==> config.mk <==
export PLATFORM = asap7
export DESIGN_NAME = uart_rx
export DESIGN_NICKNAME = d
export VERILOG_FILES = /design/src/rtl/uart_rx.sv
export SDC_FILE = /design/constraint.sdc
export NUM_CORES = 1
export LEC_CHECK = 0
export BUFFER_PORTS_ARGS = -buffer_cell BUFx3_ASAP7_75t_R
export CAP_MARGIN = 20
export CORE_MARGIN = 1.5
export CORE_UTILIZATION = 50
export CORNER = TC
export DETAILED_ROUTE_END_ITERATION = 12
export PLACE_DENSITY_LB_ADDON = 0.12
export SETUP_SLACK_MARGIN = 20.0
export SLEW_MARGIN = 20
export SYNTH_ARGS = -nofsm -noshare
export SYNTH_HDL_FRONTEND = slang
export SYNTH_SLANG_ARGS = --single-unit
==> constraint.sdc <==
# times in ps, capacitances in fF
create_clock -name clk -period 290 [get_ports clk]
set_clock_uncertainty 20 [all_clocks]
set_input_delay 0 -clock clk [delete_from_list [all_inputs] [get_ports clk]]
set_output_delay 0 -clock clk [all_outputs]
set_load 3 [all_outputs]
==> src/rtl/uart_rx.sv <==
`default_nettype none
// ============================================================================
// Module   : uart_rx
// Purpose  : 8N1 UART receiver for the ESP32/PC link. Synchronises the
//            asynchronous rxd line, locates the start-bit mid-point, samples
//            eight data bits (LSB first) and the stop bit one bit period
//            apart, and publishes each good byte with a one-cycle strobe.
//            A low stop bit raises a one-cycle framing-error pulse instead,
//            and the receiver then waits for the line to return high so a
//            held-low (break) line cannot produce spurious frames.
// Ports    : clk          in   system clock (only clock)
//            rst          in   synchronous, active-high reset
//            rxd          in   asynchronous serial input, idle high
//            data_i       out  [7:0] last correctly received byte
//            receive_ack  out  one-cycle pulse, data_i updated this cycle
//            frame_err    out  one-cycle pulse, stop bit sampled low
//            LEDmind      out  toggles on every receive_ack
// Params   : CLKS_PER_BIT clock cycles per UART bit, must be >= 4
// Revision : 1.0  initial release
// ============================================================================
module uart_rx #(
    parameter int CLKS_PER_BIT = 868
) (
    input  logic       clk,
    input  logic       rst,
    input  logic       rxd,
    output logic [7:0] data_i,
    output logic       receive_ack,
    output logic       frame_err,
    output logic       LEDmind
);

    // Start-edge to start-bit mid-point distance; derived from the bit period.
    localparam int HALF_BIT = CLKS_PER_BIT / 2;

    localparam int                 c_cnt_w     = $clog2(CLKS_PER_BIT);
    localparam logic [c_cnt_w-1:0] c_cnt_last  = c_cnt_w'(CLKS_PER_BIT - 1);
    localparam logic [c_cnt_w-1:0] c_half_last = c_cnt_w'(HALF_BIT - 1);
    localparam logic [c_cnt_w-1:0] c_cnt_one   = c_cnt_w'(1);
    localparam logic [2:0]         c_bit_last  = 3'd7;

    localparam logic [2:0] c_st_idle  = 3'd0;
    localparam logic [2:0] c_st_start = 3'd1;
    localparam logic [2:0] c_st_data  = 3'd2;
    localparam logic [2:0] c_st_stop  = 3'd3;
    localparam logic [2:0] c_st_break = 3'd4;

    logic [1:0]         r_sync;
    logic               w_rx_s;

    logic [2:0]         r_state,   w_state_nxt;
    logic [c_cnt_w-1:0] r_cnt,     w_cnt_nxt;
    logic [2:0]         r_bit_idx, w_bit_idx_nxt;
    logic [7:0]         r_shreg,   w_shreg_nxt;
    logic [7:0]         r_data,    w_data_nxt;
    logic               r_ack,     w_ack_nxt;
    logic               r_ferr,    w_ferr_nxt;
    logic               r_led,     w_led_nxt;

    // Two-flop synchroniser; resets to the idle (high) line level so a
    // reset never looks like a start edge.
    always_ff @(posedge clk) begin
        if (rst) begin
            r_sync <= 2'b11;
        end else begin
            r_sync <= {r_sync[0], rxd};
        end
    end

    assign w_rx_s = r_sync[1];

    always_ff @(posedge clk) begin
        if (rst) begin
            r_state   <= c_st_idle;
            r_cnt     <= '0;
            r_bit_idx <= 3'd0;
            r_shreg   <= 8'h00;
            r_data    <= 8'h00;
            r_ack     <= 1'b0;
            r_ferr    <= 1'b0;
            r_led     <= 1'b0;
        end else begin
            r_state   <= w_state_nxt;
            r_cnt     <= w_cnt_nxt;
            r_bit_idx <= w_bit_idx_nxt;
            r_shreg   <= w_shreg_nxt;
            r_data    <= w_data_nxt;
            r_ack     <= w_ack_nxt;
            r_ferr    <= w_ferr_nxt;
            r_led     <= w_led_nxt;
        end
    end

    always_comb begin
        w_state_nxt   = r_state;
        w_cnt_nxt     = r_cnt;
        w_bit_idx_nxt = r_bit_idx;
        w_shreg_nxt   = r_shreg;
        w_data_nxt    = r_data;
        w_ack_nxt     = 1'b0;
        w_ferr_nxt    = 1'b0;
        w_led_nxt     = r_led;

        case (r_state)
            c_st_idle: begin
                if (!w_rx_s) begin
                    w_state_nxt = c_st_start;
                    w_cnt_nxt   = '0;
                end
            end

            // The line is only judged at the start-bit mid-point; a low
            // pulse that has already ended by then is discarded silently.
            c_st_start: begin
                if (r_cnt == c_half_last) begin
                    w_cnt_nxt = '0;
                    if (!w_rx_s) begin
                        w_state_nxt   = c_st_data;
                        w_bit_idx_nxt = 3'd0;
                    end else begin
                        w_state_nxt = c_st_idle;
                    end
                end else begin
                    w_cnt_nxt = r_cnt + c_cnt_one;
                end
            end

            // Bits enter at the MSB and move right, so bit 0 ends in [0].
            c_st_data: begin
                if (r_cnt == c_cnt_last) begin
                    w_cnt_nxt   = '0;
                    w_shreg_nxt = {w_rx_s, r_shreg[7:1]};
                    if (r_bit_idx == c_bit_last) begin
                        w_state_nxt = c_st_stop;
                    end else begin
                        w_bit_idx_nxt = r_bit_idx + 3'd1;
                    end
                end else begin
                    w_cnt_nxt = r_cnt + c_cnt_one;
                end
            end

            // Returning to idle at the stop mid-point leaves half a bit of
            // margin before the next start edge of a back-to-back frame.
            c_st_stop: begin
                if (r_cnt == c_cnt_last) begin
                    w_cnt_nxt = '0;
                    if (w_rx_s) begin
                        w_data_nxt  = r_shreg;
                        w_ack_nxt   = 1'b1;
                        w_led_nxt   = ~r_led;
                        w_state_nxt = c_st_idle;
                    end else begin
                        w_ferr_nxt  = 1'b1;
                        w_state_nxt = c_st_break;
                    end
                end else begin
                    w_cnt_nxt = r_cnt + c_cnt_one;
                end
            end

            c_st_break: begin
                if (w_rx_s) begin
                    w_state_nxt = c_st_idle;
                end
            end

            default: begin
                w_state_nxt = c_st_idle;
                w_cnt_nxt   = '0;
            end
        endcase
    end

    assign data_i      = r_data;
    assign receive_ack = r_ack;
    assign frame_err   = r_ferr;
    assign LEDmind     = r_led;

endmodule
`default_nettype wire
# ---- Word-level counts from Yosys, hierarchy flattened
# Cells that the tools add are included.
dict set report word_totals {
  inputBits 3
  output_inout_bits 11
  regBits 37
  wordCells 59
}
dict set report classes {
  n_reduce_logical 9
  eq_ne 15
  n_bitwise 4
  mux 20
  n_addsub 2
}
# op n
set op_table {}
lappend op_table {{$pmux 10 s4} 1}
lappend op_table {{$mux 3} 11}
lappend op_table {{$mux 10} 3}
lappend op_table {{$ne 2x2->1 const B} 8}
lappend op_table {{$pmux 3 s5} 1}
lappend op_table {{$add 10x1->10 const B} 1}
lappend op_table {{$eq 10x10->1 const B} 1}
lappend op_table {{$eq 10x9->1 const B} 1}
lappend op_table {{$eq 3x2->1 const B} 2}
lappend op_table {{$eq 3x3->1 const B} 2}
lappend op_table {{$pmux 3 s2} 1}
lappend op_table {{$reduce_and 6->1} 1}
lappend op_table {{$reduce_and 5->1} 1}
lappend op_table {{$not 1->1} 4}
lappend op_table {{$reduce_and 2->1} 2}
lappend op_table {{$add 3x1->3 const B} 1}
lappend op_table {{$eq 3x1->1 const B} 1}
lappend op_table {{$logic_not 3->1} 1}
lappend op_table {{$reduce_and 3->1} 1}
lappend op_table {{$reduce_or 3->1} 1}
lappend op_table {{$mux 1} 2}
lappend op_table {{$mux 2} 1}
lappend op_table {{$reduce_bool 2->1} 1}
lappend op_table {{$reduce_or 2->1} 1}

# ---- Logic depth before layout (Yosys ltp)
# Gate-level depths: netlist of run 1.
dict set report depth {
  word_depth 4
  depth_mapped 7
  ltp_nobuf 5
}

# ---- Worst setup path after synthesis of run 1
# No wires, ideal clock.
dict set report synth_path {
  path_kind {register to register}
  from {reg r_cnt[0]}
  to {reg r_data[6] (netlist: data_i[6])}
  setup_ps 20.1
  t_arrival_ps 285.1
  path_stages_with_launch 8
  slack_ps -35.2
  n_path_buf 2
  path_cell_list {DFFHQNx1 -> OR4x1 -> OR4x1 -> OR5x1 -> BUFx6f -> BUFx12f -> NAND2x1 -> OA211x2}
}
dict set report synth_between {
  elab_chain_cells 2
}
# element line_no
set synth_rtl {}
lappend synth_rtl {{from (decl)} 52} ;# logic [c_cnt_w-1:0] r_cnt, w_cnt_nxt;
lappend synth_rtl {{from (signal assigned)} 84} ;# r_cnt <= w_cnt_nxt;
lappend synth_rtl {{$eq 10x10->1} 146} ;# if (r_cnt == c_cnt_last) begin
lappend synth_rtl {{$reduce_and 3->1 (no line)} n/a}
lappend synth_rtl {{to (signal assigned)} 87} ;# r_data <= w_data_nxt;
lappend synth_rtl {{to (decl)} 55} ;# logic [7:0] r_data, w_data_nxt;
# No other way between the ends.
# A chain may end at the register's enable or synchronous reset.

# ---- Worst setup path after layout of run 1
dict set report layout_path {
  from {reg r_cnt[9]}
  to {reg r_led (netlist: LEDmind)}
}
dict set report layout_between {
  elab_chain_cells 2
}
# element line_no
set layout_rtl {}
lappend layout_rtl {{$eq 10x10->1} 146}
lappend layout_rtl {{$reduce_and 3->1 (no line)} n/a}
lappend layout_rtl {{to (signal assigned)} 90} ;# r_led <= w_led_nxt;
lappend layout_rtl {{to (decl)} 58} ;# logic r_led, w_led_nxt;
# No other way between the ends.

==> results.yml, run 1 <==
setup_path:
  path_depth: 6
  cp-start-kind: "flip-flop"
  cp.arrival_ps: 324
  r2r_cells: 6
  crit_type: "flip-flop to flip-flop"
  crit_family: "simple AND/OR/NAND/NOR gates"
  path_cells: "OR4x1 -> OR4x1 -> OR5x1 -> BUFx6f -> XNOR2x2 -> AND2x2"
  critPathRequiredTime_ps: 312
  slowest_stage: "DFFHQNx1"
  worst-path-buf-inv: 1
  cpPeakStageDelay_ps: 60
  ff2ff_setup_slack_ps: -12
  crit_fanout: 15
  critPathMostFrequentCell: "OR4x1"
  end_kind: "flip-flop"
cells_and_area:
  final_nets: 252
  drive_gt1_share_pct: 44.40
  final_cell_mix: "37 x DFFHQNx1, 36 x BUFx3, 33 x INVx1, 19 x NAND2x1, 18 x OA211x2"
  mostFrequentLayoutCell: "DFFHQNx1"
  stdcell_count: 302
  area_growth_pct: 24.03
  antennaDiodeCount: 0
  finish.utilization_pct: 64.17
clock_tree:
  cts_tree: "done"
  clkSinkCount: 37
  clkTransAtPathRegs_ps: 39
  cts_buffer_depth: 2
  clk_latency_ps: 54
  root_buffer: "BUFx2"
  cts_made_buffers: 5
  cts_htree_levels: 2
sta:
  setup-tns-final_ps: -73.80
  rsz0062_at_grt: "yes"
  finalCritPeriodShare_pct: 104.1
  max-slew-margin-rel_pct: 82.67
  fmax_mhz: 3312
  hold_violations: 0
  fin_ws_ps: -11.89
  slew_violations: 0
  worst_pin_slew_ps: 55.47
  period_needed_ps: 301.9
  setup_viol: 17
logic_synthesis:
  ys_warn_count: 1
  synth_fa_ha_area_share_pct: 0
  synth_compound_area_share_pct: 16.71
  synth.distinct_cells: 29
  synth-seq-cells: 37
  ys_seq_area_share_pct: 41.36
  synth_xor_area_share_pct: 3.074
  syn-num-nets: 206
  netlist_instances: 203
  synthesis.area_um2: 26.08
  yosys.area_share.simple_pct: 29.07
  synth.avg_cell_area_um2: 0.1285
  synth_comb_area_leader: "simple AND/OR/NAND/NOR gates"
min_path:
  hold_path_class: "input port to flip-flop"
  whs_path_depth: 6
drt:
  final_antenna_net_count: 0
  dr_total_vias: 1871
  drt-initial-drc-count: 54
  routed_wl_um: 450
  drtPass1Iterations: 3
  wl_per_cell_um: 1.490
  route.detailed.drc: 0
  avgViaCountPerCell: 6.195
global_routing:
  grt_max_degree: 23
  use_m4_pct: 1.990
  overflow: 0
  use_m3_pct: 12.29
  grt_use_total_pct: 5.627
  grt_pass1_wl_um: 750
  grt_busiest_layer: "M3"
  grt_use_m2_pct: 11.47
  grt_pass1_vias: 1759
die:
  start_util_pct: 51.74
  dieArea_um2: 104.5
  rows: 26
  fp.coreArea_um2: 50.42
  io_pins: 14
  die_y_um: 10.22
  fp.dieW_um: 10.22
pwr:
  max-vdd-ir-drop_uv: 3431
  power_per_cell_area_nw_per_um2: 11210
  leakage_nw: 33.94
placement:
  hpwl_um: 324.8
  place_congestion: 0.5210
  portBuffers: 13
  dp_slack_ps: -5.745
  dp.cells: 278
outcome:
  violations: "setup timing"
  status: "finished with violations"
flow_run:
  max_cap_viol_count: 0
## synthesized netlist by cell type
cell	instances	area (µm²)
AND2x2	9	0.7873
AND3x1	9	0.7873
AND4x1	2	0.2041
AO21x1	2	0.1750
AO221x1	1	0.1458
AO22x1	1	0.1312
AO32x1	1	0.1166
AOI21x1	2	0.2333
BUFx12f	1	0.2624
BUFx2	5	0.3645
BUFx3	2	0.1750
BUFx4f	1	0.1166
BUFx6f	1	0.1458
DFFHQNx1	37	10.79
INVx1	34	1.487
NAND2x1	24	2.100
NOR2x1	6	0.5249
NOR3x1	2	0.3208
OA211x2	18	2.100
OA21x2	4	0.4082
OA22x2	1	0.1458
OA31x2	2	0.4374
OAI21x1	4	0.4666
OR2x2	8	0.6998
OR3x1	5	0.4374
OR4x1	10	1.021
OR5x1	6	0.6998
XNOR2x2	4	0.6415
XOR2x2	1	0.1604
## metal layers
metal	vias up	wire [µm]
M1	776	-
M4	11	31
M2	995	172
M5	0	8
M7	-	0
M6	0	0
M3	89	237
## cell type report
| class | count | area [µm²] |
|---|---|---|
| fillers | 270 | 18.06 |
| well taps | 52 | 1.516 |
| inverters | 34 | 1.502 |
| clock inverters | 1 | 0.07290 |
| repair buffers | 49 | 4.389 |
| clock buffers | 7 | 0.9185 |
| flip-flops and latches | 37 | 10.79 |
| multi-input cells | 122 | 13.17 |
## worst paths after layout
check                                from         end
worst max-delay path             r_cnt[9]     LEDmind
worst min-delay path                  rst  r_state[0]
worst max register to register   r_cnt[9]     LEDmind
worst min register to register  r_sync[0]   r_sync[1]
## metrics by stage
| stage | total power [mW] | hold WS, ps | instance area (µm²) |
|---|---|---|---|
| 6_report | 0.3627 | 1.835 | 32.35 |
| 5_1_grt | 0.3714 | 1.402 | 32.35 |
| 4_1_cts | 0.3601 | 0.6802 | 32.15 |
| 3_5_place_dp | 0.2437 | 3.737 | 29.71 |
| 3_3_place_gp | 0.2425 | 4.262 | 29.71 |
| 2_1_floorplan | 0.2297 | -9.876 | 26.52 |
## flip-flops by register name, summed over array words and instances, names as in the netlist
name,flops
receive_ack,1
r_sync,2
r_shreg,8
r_bit_idx,3
r_state,3
LEDmind,1
frame_err,1
r_cnt,10
data_i,8
## worst register-to-register path, stage delays in order (launching register included)
cell,delay [ps]
DFFHQNx1,60
OR4x1,40
OR4x1,42
OR5x1,45
BUFx6f,28
XNOR2x2,36
AND2x2,19
## cells by family after synthesis
logic type / Yosys count
and+or+nand+nor: 81
buffers and inverters: 44
DFF: 37
AOI/OAI and AO/OA: 36
xor gates and xnor gates: 5
## timing repair
| action | in CTS | in global routing |
|---|---|---|
| gates cloned | 1 | 0 |
| endpoints found under the setup margin | 28 | 34 |
| pin swaps | 13 | 14 |
| setup buffers | 6 | 1 |
| endpoints found under the hold margin | 17 | 0 |
| gates resized for setup | 3 | 2 |
| hold buffers | 8 | 0 |
## where the power goes
part	leakage [nW]	internal [mW]	switching [mW]	total [mW]
sequential	8.11	0.159	0.00559	0.165
clock	1.27	0.0593	0.0529	0.112
combinational	24.6	0.0419	0.0439	0.0859
total	33.9	0.260	0.102	0.363
Note: power is estimated with default switching activity, not from simulation.
==> inputs of run 2 (changes only) <==
Settings changed: ABC_AREA from default to 1.
==> results.yml, run 2 <==
sta:
  slew_violations: 0
  setup_viol: 0
  fmax_mhz: 3702
  rsz0062_at_grt: "yes"
  finalCritPeriodShare_pct: 93.16
  max-slew-margin-rel_pct: 79.54
  period_needed_ps: 270.2
  setup-tns-final_ps: 0
  worst_pin_slew_ps: 65.48
  hold_violations: 0
logic_synthesis:
  async_reset_ff_share_pct: 0
  yosysTopAreaCell: "DFFHQNx1"
  synth.avg_cell_area_um2: 0.1343
  synth-seq-cells: 37
  synthFlopType: "DFFHQNx1"
  syn-num-nets: 242
  ys_warn_count: 1
  ys_seq_area_share_pct: 33.61
  netlist_instances: 239
  synthesis.area_um2: 32.11
  synth.most_common_cell: "DFFHQNx1"
  ys_top_cells_by_count: "37 x DFFHQNx1, 34 x INVx1, 19 x NOR2x2, 18 x AOI21x1"
  synth.distinct_cells: 31
  synth_top_area_share_pct: 33.61
  synthTopCellsByArea: "DFFHQNx1 34%, NOR2x2 8.6%, AOI21x1 6.5%"
cells_and_area:
  regMostFlops: "r_cnt"
  area_growth_pct: 24.80
  final_nets: 306
  stdcell_count: 362
  multi_input_area_um2: 18.91
  antennaDiodeCount: 0
  largest_reg_flops: 10
  mostFrequentLayoutCell: "BUFx3"
  drive_gt1_share_pct: 49.34
  final_cell_mix: "47 x BUFx3, 35 x DFFHQNx1, 33 x INVx1, 20 x NOR2x2, 18 x AOI21x1"
  seqCellArea_um2: 10.82
  fillCellCount: 336
  design_area_um2: 40.07
clock_tree:
  clk_latency_ps: 56
  clkSinkCount: 37
  clkTransAtPathRegs_ps: 41
  cts_made_buffers: 5
  cts_buffer_depth: 2
  root_buffer: "BUFx2"
  cts_htree_levels: 2
  cts_tree: "done"
global_routing:
  grt_max_degree: 20
  grt_pass1_wl_um: 781
  grt_pass1_vias: 1809
  overflow: 0
  grt_use_total_pct: 4.846
placement:
  place_area_um2: 35.05
  place_congestion: 0.4991
  dp.cells: 314
  hpwl_um: 341.1
  portBuffers: 13
setup_path:
  slowest_stage: "DFFHQNx1"
  ff2ff_setup_slack_ps: 20
  crit_type: "flip-flop to flip-flop"
  path_cells: "BUFx3 -> AND3x4 -> INVx2 -> AOI21x1 -> NOR2x1 -> AO21x2 -> BUFx6f -> NOR2x2"
  r2r-end: "r_cnt[0]"
  cpPeakStageDelay_ps: 70
  r2r_cells: 8
  critPathLaunch: "r_state[2]"
  crit_fanout: 6
  cp-start-kind: "flip-flop"
  critPathRequiredTime_ps: 313
  timing.rr.start: "r_state[2]"
  end_kind: "flip-flop"
  cp.arrival_ps: 293
drt:
  wl_m3_um: 252
  wl_per_cell_um: 1.354
  drt-initial-drc-count: 28
  dr_total_vias: 2069
  m4WireLength_um: 20
  routed_wl_um: 490
  wl_m2_um: 208
  final_antenna_net_count: 0
  route.detailed.drc: 0
  drtPass1Iterations: 2
  avgViaCountPerCell: 5.715
pwr:
  power.share.sequential_pct: 32.3
  leakage_nw: 40.46
  p_sw_mw: 0.2086
  p_sw_share_pct: 38.31
  intPower_mw: 0.3359
  max-vdd-ir-drop_uv: 3901
  clkPwrFrac_pct: 20.9
  power_frac_comb_pct: 46.8
  power_per_cell_area_nw_per_um2: 13590
die:
  rows: 29
  io_pins: 14
  fp.dieW_um: 11.01
  fp.coreArea_um2: 62.58
  dieArea_um2: 121.3
  die_y_um: 11.01
  start_util_pct: 51.30
min_path:
  min_to: "receive_ack"
  whs_path_depth: 6
  hp-start: "rst"
  hold_path_class: "input port to flip-flop"
outcome:
  status: "finished clean"
flow_run:
  max_cap_viol_count: 0
-- run 2: cell types whose count changed in the layout (fill, tap and decap cells not counted), moves of 11 or more --
| cell | delta |
|---|---|
| AOI21x1 | +16 |
| BUFx3 | +11 |
| NOR2x2 | +20 |
| OA211x2 | -18 |
| OA21x2 | +13 |
| OAI21x1 | +13 |
-- run 2: layout make-up --
cell class,instances,area share (%)
flip-flops and latches,37,27.00
well taps,58,4.221
multi-input cells,155,47.20
clock inverters,1,0.1820
inverters,43,5.277
clock buffers,7,2.293
repair buffers,61,13.83
-- run 2: how the worst max path moves through the flow --
stage               endpoint  cells past startpoint
CTS                 r_cnt[0]                      8
global route        r_cnt[0]                      8
finish              r_cnt[0]                      8
global placement    r_cnt[8]                      7
floorplan           r_cnt[8]                      8
detailed placement  r_cnt[1]                      6
-- run 2: kinds of logic (layout without fill, tap and decap cells) --
| group | count (synthesis) | in the layout | share of synthesized area (%) |
|---|---|---|---|
| compound gates | 56 | 56 | 19.44 |
| xor+xnor | 7 | 7 | 3.497 |
| buf+inv | 49 | 112 | 9.037 |
| flops | 37 | 37 | 33.61 |
| simple gates | 90 | 92 | 34.42 |
-- run 2: per-stage QoR --
step | hold slack [ps] | power (mW) | setup slack, ps | utilization, %
2_1_floorplan | -9.876 | 0.3634 | 24.14 | -
3_3_place_gp | 5.087 | 0.3721 | 6.985 | 56.01
3_5_place_dp | 5.211 | 0.3733 | 5.777 | 56.01
4_1_cts | 6.395 | 0.5051 | 20.40 | 60.55
5_1_grt | 6.082 | 0.5616 | 12.12 | 64.03
6_report | 9.176 | 0.5445 | 19.84 | 64.03
-- run 2: routing by layer --
metal,track usage [%],vias up,part of all wire (%)
M1,-,882,-
M2,10.63,1127,42
M3,9.844,50,51
M4,1.643,10,4.1
M5,1.324,0,1.6
M6,0,0,0
M7,0,-,0
-- run 2: critical path: cells and delay by family, from the launching register on --
kind	cells	cell delay, ps
flops	1	70
compound gates	2	47
simple gates	3	59
buf+inv	3	58
-- run 2: power by group through the flow --
stage	clock network, mW	logic [mW]	registers, mW
5_1_grt	0.119	0.266	0.176
4_1_cts	0.115	0.214	0.176
3_5_place_dp	0	0.190	0.183
3_3_place_gp	0	0.189	0.183
2_1_floorplan	0	0.182	0.182
6_report	0.114	0.255	0.176
-- run 2: repair_timing --
action | 4_1_cts | 5_1_grt
setup buffers | 13 | 17
endpoints found under the hold margin | 36 | 0
endpoints found under the setup margin | 29 | 28
pin swaps | 3 | 13
gates cloned | 0 | 2
hold buffers | 8 | 0
resized for setup | 1 | 9
==> inputs of run 3 (changes only) <==
Settings changed: BUFFER_PORTS_ARGS -buffer_cell BUFx3_ASAP7_75t_R to default, CORE_UTILIZATION 50 to 30, DONT_BUFFER_PORTS from default to 1.
Clock period 290 ps to 230 ps, I/O delays scaled along.
==> results.yml, run 3 (synthesis gave the netlist of run 2 again) <==
drt:
  avgViaCountPerCell: 5.233
  route.detailed.drc: 0
  m4WireLength_um: 28
  drtPass1Iterations: 2
  drt-initial-drc-count: 26
  wl_m2_um: 246
  final_antenna_net_count: 0
  routed_wl_um: 567
  wl_m3_um: 281
  dr_total_vias: 2020
  wl_per_cell_um: 1.469
sta:
  max-slew-margin-rel_pct: 75.04
  fin_ws_ps: -35.04
  finalCritPeriodShare_pct: 115.2
  slew_violations: 0
  hold-worst-slack_ps: -90.43
  period_needed_ps: 265.0
  fmax_mhz: 3773
  worst_pin_slew_ps: 79.86
  setup_viol: 34
  rsz0062_at_grt: "yes"
  setup-tns-final_ps: -972.1
  hold_violations: 15
clock_tree:
  clkSinkCount: 37
  cts_htree_levels: 2
  cts_tree: "done"
  root_buffer: "BUFx2"
  clkTransAtPathRegs_ps: 38
  cts_made_buffers: 5
  clk_latency_ps: 55
  cts_hold_buf: 9
  cts_buffer_depth: 2
placement:
  portBuffers: 0
  dp_slack_ps: -38.53
  dp.cells: 356
  place_congestion: 0.5152
  hpwl_um: 411.5
setup_path:
  cp.arrival_ps: 293
  critPathCapture: "r_cnt[5]"
  critPathLaunch: "r_cnt[5]"
  critPathMostFrequentCell: "NOR2x2"
  cp-start-kind: "flip-flop"
  cpPeakStageDelay_ps: 77
  end_kind: "flip-flop"
  critPathRequiredTime_ps: 258
  timing.rr.start: "r_cnt[5]"
  r2r-end: "r_cnt[5]"
  path_depth: 7
  crit_fanout: 7
  slowest_stage: "DFFHQNx1"
  crit_type: "flip-flop to flip-flop"
  ff2ff_setup_slack_ps: -35
  crit_family: "simple AND/OR/NAND/NOR gates"
  path_cells: "NOR2x2 -> AND2x2 -> AOI21x1 -> NOR2x1 -> AO21x2 -> BUFx12f -> NOR2x2"
  r2r_cells: 7
  worst-path-buf-inv: 1
min_path:
  hold_path_class: "input port to flip-flop"
  whs_path_depth: 1
pwr:
  power_per_cell_area_nw_per_um2: 16200
  max-vdd-ir-drop_uv: 3504
  leakage_nw: 42.67
outcome:
  status: "finished with violations"
  violations: "hold timing, setup timing"
cells_and_area:
  mostFrequentLayoutCell: "BUFx3"
  antennaDiodeCount: 0
  seqCellArea_um2: 10.83
  final_nets: 314
  drive_gt1_share_pct: 51.92
  largest_reg_flops: 10
  final_cell_mix: "52 x BUFx3, 34 x DFFHQNx1, 33 x INVx1, 20 x NOR2x2, 18 x AOI21x1"
  stdcell_count: 386
  multi_input_area_um2: 19.20
  regMostFlops: "r_cnt"
  fillCellCount: 536
  area_growth_pct: 29.34
die:
  fp.dieW_um: 13.34
  fp.coreArea_um2: 103.0
  rows: 37
  io_pins: 14
  dieArea_um2: 178.1
  start_util_pct: 31.16
  die_y_um: 13.34
global_routing:
  grt_pass1_wl_um: 954
  grt_max_degree: 22
  grt_pass1_vias: 1963
  overflow: 0
  grt_use_total_pct: 4.169
flow_run:
  max_cap_viol_count: 0
run 3: area by class of cell:
| class | instances | area share, % |
|---|---|---|
| clock buffer | 6 | 1.369 |
| clock inverter | 2 | 0.3511 |
| inverter | 43 | 5.126 |
| multi-input combinational | 155 | 46.24 |
| sequential | 37 | 26.09 |
| tap | 74 | 5.197 |
| timing repair buffer | 69 | 15.63 |
run 3: per-layer routing:
metal / part of all wire (%) / track usage, % / up-vias
M7: 0 / 0 / -
M6: 0 / 0 / 0
M5: 1.8 / 1.094 / 0
M4: 4.9 / 1.531 / 11
M3: 50 / 8.165 / 47
M2: 43 / 9.475 / 1064
M1: - / - / 898
run 3: power by group:
| group | internal, mW | switching, mW |
|---|---|---|
| registers | 0.206 | 0.0146 |
| clock network | 0.0439 | 0.0687 |
| logic | 0.161 | 0.178 |
run 3: repair_timing:
item	4_1_cts	5_1_grt
cloned	1	1
setup buffers	7	4
hold endpoints to repair	37	15
setup endpoints to repair	35	35
gates resized for setup	9	9
pin swaps	24	27
run 3: worst min path at each step:
stage,slack [ps],startpoint,endpoint
2_1_floorplan,-10,rxd,r_sync[0]
4_1_cts,-92,rst,r_bit_idx[0]
3_5_place_dp,-23,rst,r_bit_idx[0]
6_report,-90,rst,r_bit_idx[1]
5_1_grt,-96,rst,r_bit_idx[1]
3_3_place_gp,-24,rst,r_bit_idx[1]
run 3: metrics by stage:
step / hold WS (ps) / power, mW / utilization [%] / area (µm²)
floorplan: -9.876 / 0.4609 / - / 32.37
global placement: -23.84 / 0.5413 / 36.93 / 38.05
detailed placement: -23.18 / 0.5405 / 36.93 / 38.05
CTS: -91.89 / 0.6595 / 39.41 / 40.61
global route: -95.55 / 0.6994 / 40.30 / 41.52
finish: -90.43 / 0.6725 / 40.30 / 41.52
